[src/rtl/seg7_scan_if.sv]
// Display-side bundle of the seven-segment scan controller: scan strobe,
// frame data in, and active-low pin drive plus frame marker out.
interface seg7_scan_if #(
  parameter int DIGITS = 8
);
  logic                  ce;
  logic [4*DIGITS-1:0]   data;
  logic [DIGITS-1:0]     dig_en;
  logic [DIGITS-1:0]     dp_en;
  logic [2:0]            bright;
  logic [DIGITS-1:0]     an;
  logic [6:0]            seg;
  logic                  dp;
  logic                  frame;

  modport master (
    output ce, data, dig_en, dp_en, bright,
    input  an, seg, dp, frame
  );

  modport slave (
    input  ce, data, dig_en, dp_en, bright,
    output an, seg, dp, frame
  );
endinterface

[src/rtl/seg7_scan_controller.sv]
// Multiplexed 8-digit common-anode scanner: one digit per CE strobe, blanking
// guard after each switch, PWM brightness, frame-coherent shadow data.
module seg7_scan_controller #(
  parameter int DIGITS = 8,
  parameter int GUARD  = 16
) (
  input  logic         clk,
  input  logic         rst,
  seg7_scan_if.slave   bus
);

  localparam int IW = 3;

  typedef enum logic {S_GUARD, S_ON} state_t;

  state_t                state_q, state_d;
  logic [IW-1:0]         idx_q, idx_d;
  logic [7:0]            gcnt_q, gcnt_d;
  logic [2:0]            pcnt_q, pcnt_d;
  logic [4*DIGITS-1:0]   sh_data_q, sh_data_d;
  logic [DIGITS-1:0]     sh_en_q, sh_en_d;
  logic [DIGITS-1:0]     sh_dp_q, sh_dp_d;
  logic [DIGITS-1:0]     an_q, an_d;
  logic [6:0]            seg_q, seg_d;
  logic                  dp_q, dp_d;
  logic                  frame_q, frame_d;
  logic [3:0]            nib;
  logic                  lit;

  function automatic logic [6:0] hex7(input logic [3:0] h);
    case (h)
      4'h0: hex7 = 7'h40;  4'h1: hex7 = 7'h79;
      4'h2: hex7 = 7'h24;  4'h3: hex7 = 7'h30;
      4'h4: hex7 = 7'h19;  4'h5: hex7 = 7'h12;
      4'h6: hex7 = 7'h02;  4'h7: hex7 = 7'h78;
      4'h8: hex7 = 7'h00;  4'h9: hex7 = 7'h10;
      4'hA: hex7 = 7'h08;  4'hB: hex7 = 7'h03;
      4'hC: hex7 = 7'h46;  4'hD: hex7 = 7'h21;
      4'hE: hex7 = 7'h06;  default: hex7 = 7'h0E;
    endcase
  endfunction

  always_comb begin
    state_d   = state_q;
    idx_d     = idx_q;
    gcnt_d    = gcnt_q;
    pcnt_d    = pcnt_q;
    sh_data_d = sh_data_q;
    sh_en_d   = sh_en_q;
    sh_dp_d   = sh_dp_q;
    frame_d   = 1'b0;

    if (bus.ce) begin
      idx_d   = (idx_q == IW'(DIGITS-1)) ? '0 : idx_q + 1'b1;
      state_d = S_GUARD;
      gcnt_d  = '0;
      // Snapshot inputs at the wrap so a whole frame shows one coherent value
      if (idx_d == '0) begin
        sh_data_d = bus.data;
        sh_en_d   = bus.dig_en;
        sh_dp_d   = bus.dp_en;
        frame_d   = 1'b1;
      end
    end else begin
      case (state_q)
        S_GUARD: begin
          gcnt_d = gcnt_q + 8'd1;
          if (gcnt_q == 8'(GUARD-1)) begin
            state_d = S_ON;
            pcnt_d  = '0;
          end
        end
        default: pcnt_d = pcnt_q + 3'd1;
      endcase
    end

    // Outputs follow the next-state values so the first ON edge is already lit
    nib  = sh_data_d[{idx_d, 2'b00} +: 4];
    lit  = (state_d == S_ON) && sh_en_d[idx_d] && (pcnt_d <= bus.bright);
    an_d  = '1;
    seg_d = 7'h7F;
    dp_d  = 1'b1;
    if (lit) begin
      an_d  = ~({{(DIGITS-1){1'b0}}, 1'b1} << idx_d);
      seg_d = hex7(nib);
      dp_d  = ~sh_dp_d[idx_d];
    end
  end

  always_ff @(posedge clk) begin
    if (rst) begin
      state_q   <= S_GUARD;
      idx_q     <= '0;
      gcnt_q    <= '0;
      pcnt_q    <= '0;
      sh_data_q <= '0;
      sh_en_q   <= '0;
      sh_dp_q   <= '0;
      an_q      <= '1;
      seg_q     <= 7'h7F;
      dp_q      <= 1'b1;
      frame_q   <= 1'b0;
    end else begin
      state_q   <= state_d;
      idx_q     <= idx_d;
      gcnt_q    <= gcnt_d;
      pcnt_q    <= pcnt_d;
      sh_data_q <= sh_data_d;
      sh_en_q   <= sh_en_d;
      sh_dp_q   <= sh_dp_d;
      an_q      <= an_d;
      seg_q     <= seg_d;
      dp_q      <= dp_d;
      frame_q   <= frame_d;
    end
  end

  assign bus.an    = an_q;
  assign bus.seg   = seg_q;
  assign bus.dp    = dp_q;
  assign bus.frame = frame_q;

endmodule
[src/flat_wrapper.sv]
// flat-port wrapper written by rule: the top's interface ports become plain ports
module seg7_scan_controller_flat 
#(
  parameter int DIGITS = 8,
  parameter int GUARD  = 16
)
  (clk, rst, bus_ce, bus_data, bus_dig_en, bus_dp_en, bus_bright, bus_an, bus_seg, bus_dp, bus_frame);
  seg7_scan_if #(.DIGITS(DIGITS)) bus_i ();
  input  logic clk;
  input  logic rst;
  input wire logic [$bits(bus_i.ce)-1:0] bus_ce;
  input wire logic [$bits(bus_i.data)-1:0] bus_data;
  input wire logic [$bits(bus_i.dig_en)-1:0] bus_dig_en;
  input wire logic [$bits(bus_i.dp_en)-1:0] bus_dp_en;
  input wire logic [$bits(bus_i.bright)-1:0] bus_bright;
  output wire logic [$bits(bus_i.an)-1:0] bus_an;
  output wire logic [$bits(bus_i.seg)-1:0] bus_seg;
  output wire logic [$bits(bus_i.dp)-1:0] bus_dp;
  output wire logic [$bits(bus_i.frame)-1:0] bus_frame;
  assign bus_i.ce = bus_ce;
  assign bus_i.data = bus_data;
  assign bus_i.dig_en = bus_dig_en;
  assign bus_i.dp_en = bus_dp_en;
  assign bus_i.bright = bus_bright;
  assign bus_an = bus_i.an;
  assign bus_seg = bus_i.seg;
  assign bus_dp = bus_i.dp;
  assign bus_frame = bus_i.frame;
  seg7_scan_controller #(.DIGITS(DIGITS), .GUARD(GUARD)) u_core (.clk(clk), .rst(rst), .bus(bus_i));
endmodule
[config.mk]
export PLATFORM = ihp-sg13g2
export DESIGN_NAME = seg7_scan_controller_flat
export DESIGN_NICKNAME = d
export VERILOG_FILES = /design/src/rtl/seg7_scan_if.sv /design/src/rtl/seg7_scan_controller.sv /design/src/flat_wrapper.sv
export SDC_FILE = /design/constraint.sdc
export NUM_CORES = 1
export LEC_CHECK = 0
export CORE_MARGIN = 30
export CORE_UTILIZATION = 35
export DETAILED_ROUTE_END_ITERATION = 10
export DONT_BUFFER_PORTS = 1
export GPL_TIMING_DRIVEN = 0
export HOLD_SLACK_MARGIN = 0.02
export PLACE_DENSITY = 0.64
export SLEW_MARGIN = 20
export SYNTH_ARGS = -nofsm -noshare
export SYNTH_HDL_FRONTEND = slang
export SYNTH_SLANG_ARGS = --single-unit
[constraint.sdc]
create_clock -name clk -period 1.5 [get_ports clk]
set_input_delay 0.3 -clock clk [delete_from_list [all_inputs] [get_ports clk]]
set_output_delay 0.3 -clock clk [all_outputs]
set_load 0.02 [all_outputs]
==> results of run 1 <==
==> cell type report <==
| type | instances | area [um2] | share of cell area (%) |
|---|---|---|---|
| Inverter | 8 | 47.17 | 0.4138 |
| Tie cell | 80 | 580.6 | 5.093 |
| Sequential cell | 80 | 3925 | 34.43 |
| Clock buffer | 17 | 749.3 | 6.573 |
| Multi-Input combinational cell | 407 | 3992 | 35.02 |
| Buffer | 40 | 727.6 | 6.382 |
| Timing Repair Buffer | 88 | 1379 | 12.10 |
==> cells by family after synthesis <==
kind of cell,after synthesis,synth area share (%)
muxes,20,4.587
buffers and inverters,53,6.664
xor gates and xnor gates,11,1.904
DFF,80,46.74
AOI/OAI and AO/OA,135,16.31
other,1,0.08655
and+or+nand+nor,241,23.71
==> metal layers <==
layer | vias to the layer above | routed length (um) | track usage (%)
Metal5 | - | 30 | 0
Metal4 | 6 | 1399 | 0.2102
Metal3 | 224 | 9527 | 9.714
Metal2 | 2071 | 11370 | 15.51
Metal1 | 2212 | - | -
==> Yosys cell counts <==
library cell,number
nor4_2,2
nor3_1,10
a21oi_1,66
inv_1,8
dfrbpq_1,80
tiehi,1
a21oi_2,2
or4_1,1
buf_4,10
nand2_2,1
nand2b_1,7
a21o_2,1
and3_1,3
buf_2,10
buf_1,19
nand2_1,126
mux2_2,1
nand4_1,6
nor2b_1,13
a21o_1,8
mux2_1,18
a221oi_1,12
nor2_2,1
nor3_2,1
or2_1,4
nor2_1,28
mux4_1,1
xor2_1,6
and2_1,10
nand3b_1,3
or3_1,1
o21ai_1,28
buf_8,6
nor2b_2,1
xnor2_1,5
nand3_1,23
a22oi_1,18
==> state kept, by name, indices dropped and copies added, names as in the netlist <==
name and count:
u_core.sh_data_q 32, u_core.bus.an 8, u_core.gcnt_q 8, u_core.sh_dp_q 8, u_core.sh_en_q 8, u_core.bus.seg 7
u_core.idx_q 3, u_core.pcnt_q 3, u_core.bus.dp 1, u_core.bus.frame 1, u_core.state_q 1
==> worst paths after layout <==
path	to	slack, ns	cells past startpoint
worst max-delay path	u_core.bus.seg[0]	-0.11	13
worst min-delay path	u_core.state_q	0.08	1
worst min register to register	u_core.sh_dp_q[0]	0.30	2
worst max register to register	u_core.bus.seg[0]	-0.11	13
==> worst register-to-register path: stages, from the launching register on <==
cell,delay (ns)
dfrbpq_2,0.19
buf_8,0.08
buf_16,0.07
buf_16,0.06
buf_16,0.07
buf_16,0.06
buf_16,0.07
buf_1,0.07
nand2_2,0.07
o21ai_1,0.17
a21oi_2,0.08
nor4_2,0.21
buf_2,0.17
nand4_1,0.12
==> power breakdown <==
| group | internal, mW | switching (mW) |
|---|---|---|
| sequential | 2.84 | 0.00625 |
| combinational | 0.307 | 0.283 |
| clock | 1.60 | 0.706 |
==> metrics by stage <==
| step | util (%) | std cells | setup WS, ns |
|---|---|---|---|
| after floorplan | - | 620 | 0.004787 |
| after global placement | 38.50 | 620 | -0.2539 |
| after detailed placement | 39.62 | 656 | -1.251 |
| after CTS | 46.25 | 693 | -0.07693 |
| after global routing | 48.93 | 720 | -0.1894 |
| final | 48.93 | 720 | -0.1118 |
==> timing repair <==
action	in CTS	in global routing
resized for setup	103	45
setup endpoints to repair	67	48
setup buffers	23	31
hold buffers	0	0
hold endpoints to repair	0	0
pin swaps	29	30
==> impl_results.md, run 1 <==
- Status: complete, but fails checks
- Failing checks: fanout limit, setup timing
- # fillers: 1325
- First-pass GRT wire length: 31.54 mm
- Routed vias: 4513
- Crit-path slowest cell: nor4_2
- GPL Wtd Cong: 0.5024
- # setup viols final: 16
- Max_cap viols: 0
- Largest net degree at the start of global routing: 17
- Synth unique cells: 37
- Final min period: 1.612 ns
- Hold slack: 0.07592 ns
- Final hold violation count: 0
- Number of synthesis warnings: 1
- Initial Util: 36.00%
- Layout area overhead: 35.94%
- Maximum vdd drop: 7.893 mV
- Clock skew: 0.01643 ns
- Setup WS post-layout: -0.1118 ns
- Clock Path Buffers: 2
- Pre-antenna DRT Iters: 5
- Critical path class: register to register
- Pwr Density: 503.1 nW/um2
- Worst Tran Pin Value: 0.2884 ns
- Max incr delay on CP: 0.21 ns
- CTS tree: built
- Final #Nets: 776
- Number of global-route vias before repair: 4310
- Final number of max-transition violations: 0
- Number of buffers created by CTS: 17
- Min-delay worst type: input pin to register
- Most used cell, CP: buf_16
- Top post-synthesis cells by area: dfrbpq_1 47%, nand2_1 11%, a21oi_1 7.1%, mux2_1 3.9%, o21ai_1 3.0%
- Setup TNS: -1.377 ns
- Reg2reg start: u_core.idx_q[1]
- Cell Area, Synth: 8386 um2
- Die X: 214.8 um
- Core ar.: 23300 um2
- Worst-path cell chain: buf_8 > buf_16 > buf_16 > buf_16 > buf_16 > buf_16 > buf_1 > nand2_2 > o21ai_1 > a21oi_2 > nor4_2 > buf_2 > nand4_1
- Startpoint types: register
- Max_slew headroom: 88.50%
- Arr. time, crit path: 1.78 ns
- Die area: 46130 um2
- Post-DRT Antenna Nets: 0
- Clock latency on the worst-skew pair: 0.30 ns
- CTS H-Tree Depth: 4
- Critical Path RT: 1.67 ns
- Leakage: 831.1 nW
- DRC: 0
- Syn Inst Count: 541
- Initial antenna violation count: 0
- Remaining Overflow, GRT: 0
- Fin area: 11400 um2
- Top fanout value on the critical path: 8
- Final period util: 107.5%
- Critical path buffers and inverters: 8
- Ant diodes: 0
- Hold Crit Start: rst
- Area share of the largest cell type after synthesis: 46.74%
- Max Clk Rate: 620.4 MHz
- Initial drt markers: 358
- Commonest non-fill, non-tap cell in the layout: nand2_1
- # IOs: 71
- WL final: 22.33 mm
- Area leader, netlist: dfrbpq_1
- CTS Sinks: 80
- DR WL/cell: 31.01 um
- RSZ-0062 raised after global routing: yes
- Final Power: 5.736 mW
- Instance area at placement: 9230 um2
- Root Buffer: buf_8
- Pins over their fanout limit: 1
- Most frequent cells in the layout: 119 x nand2_1, 80 x tiehi, 77 x dfrbpq_1
- Cell family with most CP delay: buffers and inverters
- Post-Syn Area per Cell: 15.50 um2
- Post-DP HPWL: 16.35 mm
- Crit path launch: u_core.idx_q[1]
- Gr usage total: 6.200%
- Die height: 214.8 um
- Crit. End Element: register
- Worst-path clk slew: 0.03 ns
- Row cnt: 40
- Register bit total from synthesis: 80
- Vias/cell: 6.268
- Sequential-to-total area share from yosys stat: 46.74%
- Port Buf Inserts: 0
- Share of cells above drive strength 1: 16.81%
- TAP cells: 0
No activity file was read; power rests on OpenSTA's default activity.
==> inputs of run 2 (changes only) <==
- CTS_BUF_LIST: not set -> sg13g2_buf_16
==> run 2 against run 1 <==
  * The run still ends with fanout limit, setup timing unresolved
  * Register-to-register slack worse by 0.06 ns
  * Final cell count is 0.14% lower
  * Clock power hardly changed
  * Combinational power hardly changed
  * Flip-flop and latch count stayed put
  * Global-route usage is 0.18 points higher
  * Worst setup slack worse by 0.064 ns
  * First-iteration DRC count is 15% higher
  * Clock-buffer cell count stayed put
  * Sequential power hardly changed
  * Hold slack better by 0.082 ns
  * Critical endpoint is now u_core.bus.seg[3]
==> impl_results.md, run 2 (synthesis gave the netlist of run 1 again) <==
- Core ar.: 23300 um2 (unchanged)
- Die area: 46130 um2 (unchanged)
- CTS H-Tree Depth: 4 (unchanged)
- Die height: 214.8 um (unchanged)
- Register Area: 3925 um2 (unchanged)
- WL final: 22.67 mm (+1.5%)
- Flop-to-flop setup slack: -0.18 ns (-0.06 ns)
- Gr usage total: 6.384% (+0.18 points)
- Worst-path clk slew: 0.02 ns (about the same)
- Ant diodes: 0 (unchanged)
- Hold Crit Start: rst
- CTS Sinks: 80 (unchanged)
- Remaining Overflow, GRT: 0 (unchanged)
- Initial Util: 36.00% (unchanged)
- Number of buffers created by CTS: 17 (unchanged)
- First-pass GRT wire length: 32.27 mm (+2.3%)
- Number of global-route vias before repair: 4384 (+1.7%)
- Min-delay worst type: input pin to register
- Post-Place Cells: 656 (unchanged)
- Critical Path RT: 1.59 ns (-0.08 ns)
- Commonest non-fill, non-tap cell in the layout: nand2_1
- Most frequent cells in the layout: 118 x nand2_1, 80 x tiehi, 77 x dfrbpq_1
- Vias/cell: 6.309 (+0.65%)
- Status: complete, but fails checks
- Final min period: 1.675 ns (+0.06354 ns)
- Critical R2R Capture: u_core.bus.seg[3]
- Post-CTS Hold Fix Bufs: 0 (unchanged)
- Initial antenna violation count: 0 (unchanged)
- Max Clk Rate: 596.9 MHz (-3.8%)
- Multi-input gate area: 3986 um2 (-0.14%)
- Port Buf Inserts: 0 (unchanged)
- Final Util: 49.13% (+0.19 points)
- DRC: 0 (unchanged)
- Clock Path Buffers: 2 (unchanged)
- Top fanout value on the critical path: 8 (unchanged)
- Worst min-delay path endpoint: u_core.state_q
- GPL Wtd Cong: 0.5024 (unchanged)
- Max_slew headroom: 87.32% (-1.2 points)
- Final period util: 111.7% (+4.2 points)
- Crit. End Element: register
- Hold path cells: 1 (unchanged)
- # IOs: 71 (unchanged)
- Failing checks: fanout limit, setup timing
- Worst reg-to-reg path cell count: 12 (-1)
- Pre-antenna DRT Iters: 7 (+2)
- Crit path launch: u_core.idx_q[0]
- DR WL/cell: 31.53 um (+1.7%)
- Arr. time, crit path: 1.77 ns (about the same)
- Setup WS post-layout: -0.1754 ns (-0.06354 ns)
- Row cnt: 40 (unchanged)
- Clock skew: 0.01839 ns (+0.001956 ns)
- Root Buffer: buf_16
- Reg2reg start: u_core.idx_q[0]
- Leakage: 832.9 nW (+0.21%)
- Max_cap viols: 0 (unchanged)
- Routed vias: 4536 (+0.51%)
- Final hold violation count: 0 (unchanged)
- Startpoint types: register
- Largest net degree at the start of global routing: 17 (unchanged)
- Post-DP HPWL: 16.35 mm (unchanged)
- Clock latency on the worst-skew pair: 0.22 ns (-0.08 ns)
- Maximum vdd drop: 11.12 mV (+41%)
- Largest reg by FF count: u_core.sh_data_q
- TAP cells: 0 (unchanged)
- Post-DRT Antenna Nets: 0 (unchanged)
- Pins over their fanout limit: 1 (unchanged)
- Final #Nets: 775 (-0.13%)
- Pwr Density: 503.9 nW/um2 (+0.15%)
- CTS tree: built
- # setup viols final: 16 (unchanged)
- Post-route insts no fill: 719 (-0.14%)
- Initial drt markers: 410 (+15%)
- # fillers: 1311 (-1.1%)
- Max reg flops: 32 (unchanged)
- Final Power: 5.767 mW (+0.55%)
- Final number of max-transition violations: 0 (unchanged)
- Share of cells above drive strength 1: 16.97% (+0.16 points)
- Die X: 214.8 um (unchanged)
- Critical path class: register to register
- Worst Tran Pin Value: 0.3181 ns (+0.02970 ns)
- RSZ-0062 raised after global routing: yes
- Layout area overhead: 36.48%
-- run 2: cell count changes in the layout (fill, tap and decap cells not counted), moves of 2 or more --
cell,previous run,this run
buf_16,36,39
buf_1,59,57
nor2_2,7,5
buf_8,19,15
nor2_1,22,24
-- run 2: power breakdown --
group          internal [mW]  total, mW  switching [mW]
registers               2.84       2.85         0.00687
clock network           1.63       2.33           0.701
logic                  0.307      0.587           0.280
total                   4.78       5.77           0.988
-- run 2: final cells by class --
type	instances	share of cell area, %
Tie cell	80	5.073
Timing Repair Buffer	87	11.62
Sequential cell	80	34.29
Clock buffer	17	6.737
Inverter	8	0.4122
Buffer	40	7.039
Multi-Input combinational cell	407	34.83
-- run 2: worst max path at each step --
stage | end | slack (ns)
6_report | u_core.bus.seg[3] | -0.18
4_1_cts | u_core.bus.seg[0] | -0.1
3_3_place_gp | u_core.bus.an[5] | -0.25
2_1_floorplan | u_core.bus.an[5] | 0.005
3_5_place_dp | u_core.bus.an[6] | -1.25
5_1_grt | u_core.bus.seg[0] | -0.23
-- run 2: through the flow --
stage | cell area (um2) | TNS, ns | hold slack [ns] | worst slack (ns)
detailed placement | 9230 | -61.46 | 0.2915 | -1.251
global placement | 8969 | -9.255 | 0.2877 | -0.2539
CTS | 11020 | -0.9096 | 0.1225 | -0.09899
global route | 11450 | -2.763 | 0.08339 | -0.2298
finish | 11450 | -1.553 | 0.1576 | -0.1754
floorplan | 8969 | 0 | 0.2755 | 0.004787
-- run 2: metal layers --
layer	GRT usage (%)	share of wire (%)	vias up	wire length (um)
Metal2	15.77	49	2034	11140
Metal5	0	0.071	-	16
Metal4	0.5446	8.8	4	1988
Metal3	9.895	42	292	9524
Metal1	-	-	2206	-
-- run 2: timing repair --
action	4_1_cts	5_1_grt
setup endpoints to repair	75	46
gates resized for setup	112	39
setup buffers	30	24
endpoints found under the hold margin	0	0
pin swaps	29	29
-- run 2: critical path, cell delays in order, from the launching register on --
cell and delay (ns):
dfrbpq_2 0.23, buf_8 0.10, buf_16 0.07, buf_1 0.08
mux2_1 0.16, o21ai_1 0.13, nand2_1 0.11, a22oi_1 0.18
or2_1 0.13, buf_4 0.11, nor3_2 0.05, o21ai_1 0.10
nand3_1 0.11
==> inputs of run 3 (changes only) <==
- ABC_AREA: not set -> 1
- CTS_BUF_LIST: sg13g2_buf_16 -> not set
- GPL_ROUTABILITY_DRIVEN: not set -> 1
==> run 3 against run 2 <==
  * Sequential share of layout area grew 3.7 points
  * Non-clock buffer count shrank 15
  * The flow still finishes with violations (fanout limit, setup timing)
  * Routed wire length shrank 20%
  * Combinational power shrank 57%
  * Cell area shrank 9.6%
  * Register-to-register slack gained 0.03 ns
  * Largest power group unchanged
  * Sequential power is essentially flat
  * Maximum frequency grew 1.6%
==> impl_results.md, run 3 <==
- RSZ-0062 raised after global routing: yes
- # setup viols final: 18 (+2)
- Final Power: 5.364 mW (-7.0%)
- DRC: 0 (unchanged)
- Cell Area, Synth: 7738 um2 (-7.7%)
- Row cnt: 39 (-2.5%)
- Die area: 43550 um2 (-5.6%)
- Metal2 wire length: 10.18 mm (-8.7%)
- WL final: 18.05 mm (-20%)
- Crit. End Element: register
- Crit-path slowest cell: dfrbpq_2
- Max Clk Rate: 606.3 MHz (+1.6%)
- DR WL Metal4: 1.092 mm (-45%)
- Area share of the largest cell type after synthesis: 50.65% (+3.9 points)
- Area leader, netlist: dfrbpq_1
- Most used cell, CP: buf_1
- TAP cells: 0 (unchanged)
- Critical Path RT: 1.68 ns (+0.09 ns)
- Gr usage total: 5.600% (-0.78 points)
- Worst Tran Pin Value: 0.2015 ns (-0.1165 ns)
- GPL Wtd Cong: 0.4996 (-0.56%)
- Post-CTS Hold Fix Bufs: 0 (unchanged)
- Reg2reg start: u_core.idx_q[0]
- Primary FF master, synth: dfrbpq_1
- Number of buffers created by CTS: 17 (unchanged)
- Clock skew: 0.01409 ns (-0.004299 ns)
- Clock latency on the worst-skew pair: 0.30 ns (+0.08 ns)
- Top post-synthesis cells by area: dfrbpq_1 51%, nand2_1 7.4%, nor2_1 5.8%, nor3_1 4.0%, nand2b_1 3.4%
- Routed vias: 3630 (-20%)
- Die X: 208.7 um (-2.8%)
- Largest net degree at the start of global routing: 17 (unchanged)
- Arr. time, crit path: 1.83 ns (+0.06 ns)
- Post-Syn Area per Cell: 15.54 um2 (+0.24%)
- Crit path launch: u_core.idx_q[0]
- Multi-input gate area: 3404 um2 (-15%)
- Clock Path Buffers: 2 (unchanged)
- Sequential-to-total area share from yosys stat: 50.65% (+3.9 points)
- Most frequent cells in the layout: 80 x tiehi, 77 x dfrbpq_1, 67 x buf_1, 67 x nand2_1, 54 x nor2_1
- Final Util: 47.31% (-1.8 points)
- Hold slack: 0.1247 ns (-0.03296 ns)
- Post-DRT Antenna Nets: 0 (unchanged)
- Port Buf Inserts: 0 (unchanged)
- Worst-path clk slew: 0.03 ns (about the same)
- Initial drt markers: 149 (-64%)
- Max reg flops: 32 (unchanged)
- # IOs: 71 (unchanged)
- Layout area overhead: 33.67%
- Synth unique cells: 32 (-14%)
- Remaining Overflow, GRT: 0 (unchanged)
- WL Metal3: 6.778 mm (-29%)
- Syn Inst Count: 498 (-7.9%)
- Final #Nets: 739 (-4.6%)
- Final hold violation count: 0 (unchanged)
- Final number of max-transition violations: 0 (unchanged)
- DR WL/cell: 26.43 um (-16%)
- Register Area: 3925 um2 (unchanged)
- Max incr delay on CP: 0.20 ns (-0.03 ns)
- Final min period: 1.649 ns (-0.02602 ns)
- Register bit total from synthesis: 80 (unchanged)
- Final period util: 110.0% (-1.7 points)
- Count leader, synth: dfrbpq_1
- Max_cap viols: 0 (unchanged)
- First-pass GRT wire length: 26.06 mm (-19%)
- CTS tree: built
- Number of synthesis warnings: 1 (unchanged)
- Failing checks: fanout limit, setup timing
- Pre-antenna DRT Iters: 4 (-3)
- Min-delay worst type: input pin to register
- Vias/cell: 5.315 (-16%)
- Leakage: 798.2 nW (-4.2%)
- Commonest non-fill, non-tap cell in the layout: tiehi
- Top fanout value on the critical path: 4 (-4)
- Ant diodes: 0 (unchanged)
- Critical path class: register to register
- Instance area at placement: 8479 um2 (-8.1%)
- Hold Crit Start: bus_data[20]
- CTS Sinks: 80 (unchanged)
- Post-DP HPWL: 13.52 mm (-17%)
- Top cells by count, synth: 80 x dfrbpq_1, 79 x nand2_1, 62 x nor2_1, 34 x nor3_1, 33 x inv_1
- Root Buffer: buf_8
- Die height: 208.7 um (-2.8%)
- Largest reg by FF count: u_core.sh_data_q
- Dpl ws: -0.8176 ns (+0.4330 ns)
- Initial Util: 35.39% (-0.61 points)
- Setup WS post-layout: -0.1494 ns (+0.02602 ns)
- Pins over their fanout limit: 1 (unchanged)
- Maximum vdd drop: 23.19 mV (+110%)
- Worst-path cell chain: nand2_2 > buf_1 > buf_1 > buf_1 > buf_1 > buf_1 > buf_1 > nor3_2 > nor2_2 > a21oi_2 > nor2b_2 > nor2_2 > nand3_1 > buf_2 > inv_2 > o21ai_1 > nand2_2
- Status: complete, but fails checks
- Fin area: 10340 um2 (-9.6%)
- Core ar.: 21870 um2 (-6.1%)
- Number of global-route vias before repair: 3634 (-17%)
- Share of cells above drive strength 1: 20.64% (+3.7 points)
- Pwr Density: 518.5 nW/um2 (+2.9%)
- CTS H-Tree Depth: 4 (unchanged)
- Startpoint types: register
- Max_slew headroom: 91.96% (+4.6 points)
- Initial antenna violation count: 0 (unchanged)
- # fillers: 1261 (-3.8%)
run 3: cell families after synthesis:
family | after synthesis | synth area share, %
AO/OA/AOI/OAI | 39 | 5.041
XOR/XNOR | 1 | 0.1876
AND/OR/NAND/NOR | 312 | 34.89
flip-flops | 80 | 50.65
multiplexers | 7 | 1.641
buffers and inverters | 58 | 7.503
other | 1 | 0.09379
run 3: routing by layer:
| layer | vias up | track usage [%] | share of wire [%] |
|---|---|---|---|
| Metal4 | 0 | 0.2265 | 6.0 |
| Metal5 | - | 0 | 0 |
| Metal3 | 118 | 7.995 | 38 |
| Metal2 | 1568 | 14.99 | 56 |
| Metal1 | 1944 | - | - |
run 3: worst paths after layout:
kind                                        endpoint  slack (ns)  cells past startpoint
worst max-delay path               u_core.bus.seg[1]       -0.15                     17
worst min-delay path            u_core.sh_data_q[20]        0.12                      2
worst max register to register     u_core.bus.seg[1]       -0.15                     17
worst min register to register      u_core.gcnt_q[1]        0.31                      2
run 3: final cells by class:
type	count	share of cell area [%]
Buffer	20	3.543
Clock buffer	17	7.244
Sequential cell	80	37.94
Inverter	35	1.965
Tie cell	80	5.613
Multi-Input combinational cell	359	32.91
Timing Repair Buffer	92	10.79
run 3: per-stage QoR:
stage               cells  setup TNS [ns]
floorplan             577         -0.3576
global placement      577          -4.407
detailed placement    597          -13.99
CTS                   670         -0.6109
global route          683          -2.774
finish                683          -1.430
run 3: worst max-delay path: cells and delay by family (launching register included):
kind,cells,cell delay [ns]
AO/OA/AOI/OAI,2,0.19
buffers and inverters,8,0.54
flip-flops,1,0.20
AND/OR/NAND/NOR,7,0.61
run 3: what timing repair did:
action	CTS	global route
hold endpoints to repair	0	0
gates resized for setup	69	34
setup buffers	64	21
pin swaps	36	27
endpoints found under the setup margin	26	19
run 3: where the power goes:
group / internal, mW / switching [mW] / total, mW
Combinational: 0.103 / 0.151 / 0.254
Clock: 1.59 / 0.674 / 2.27
Sequential: 2.84 / 0.00404 / 2.84
Total: 4.53 / 0.829 / 5.36
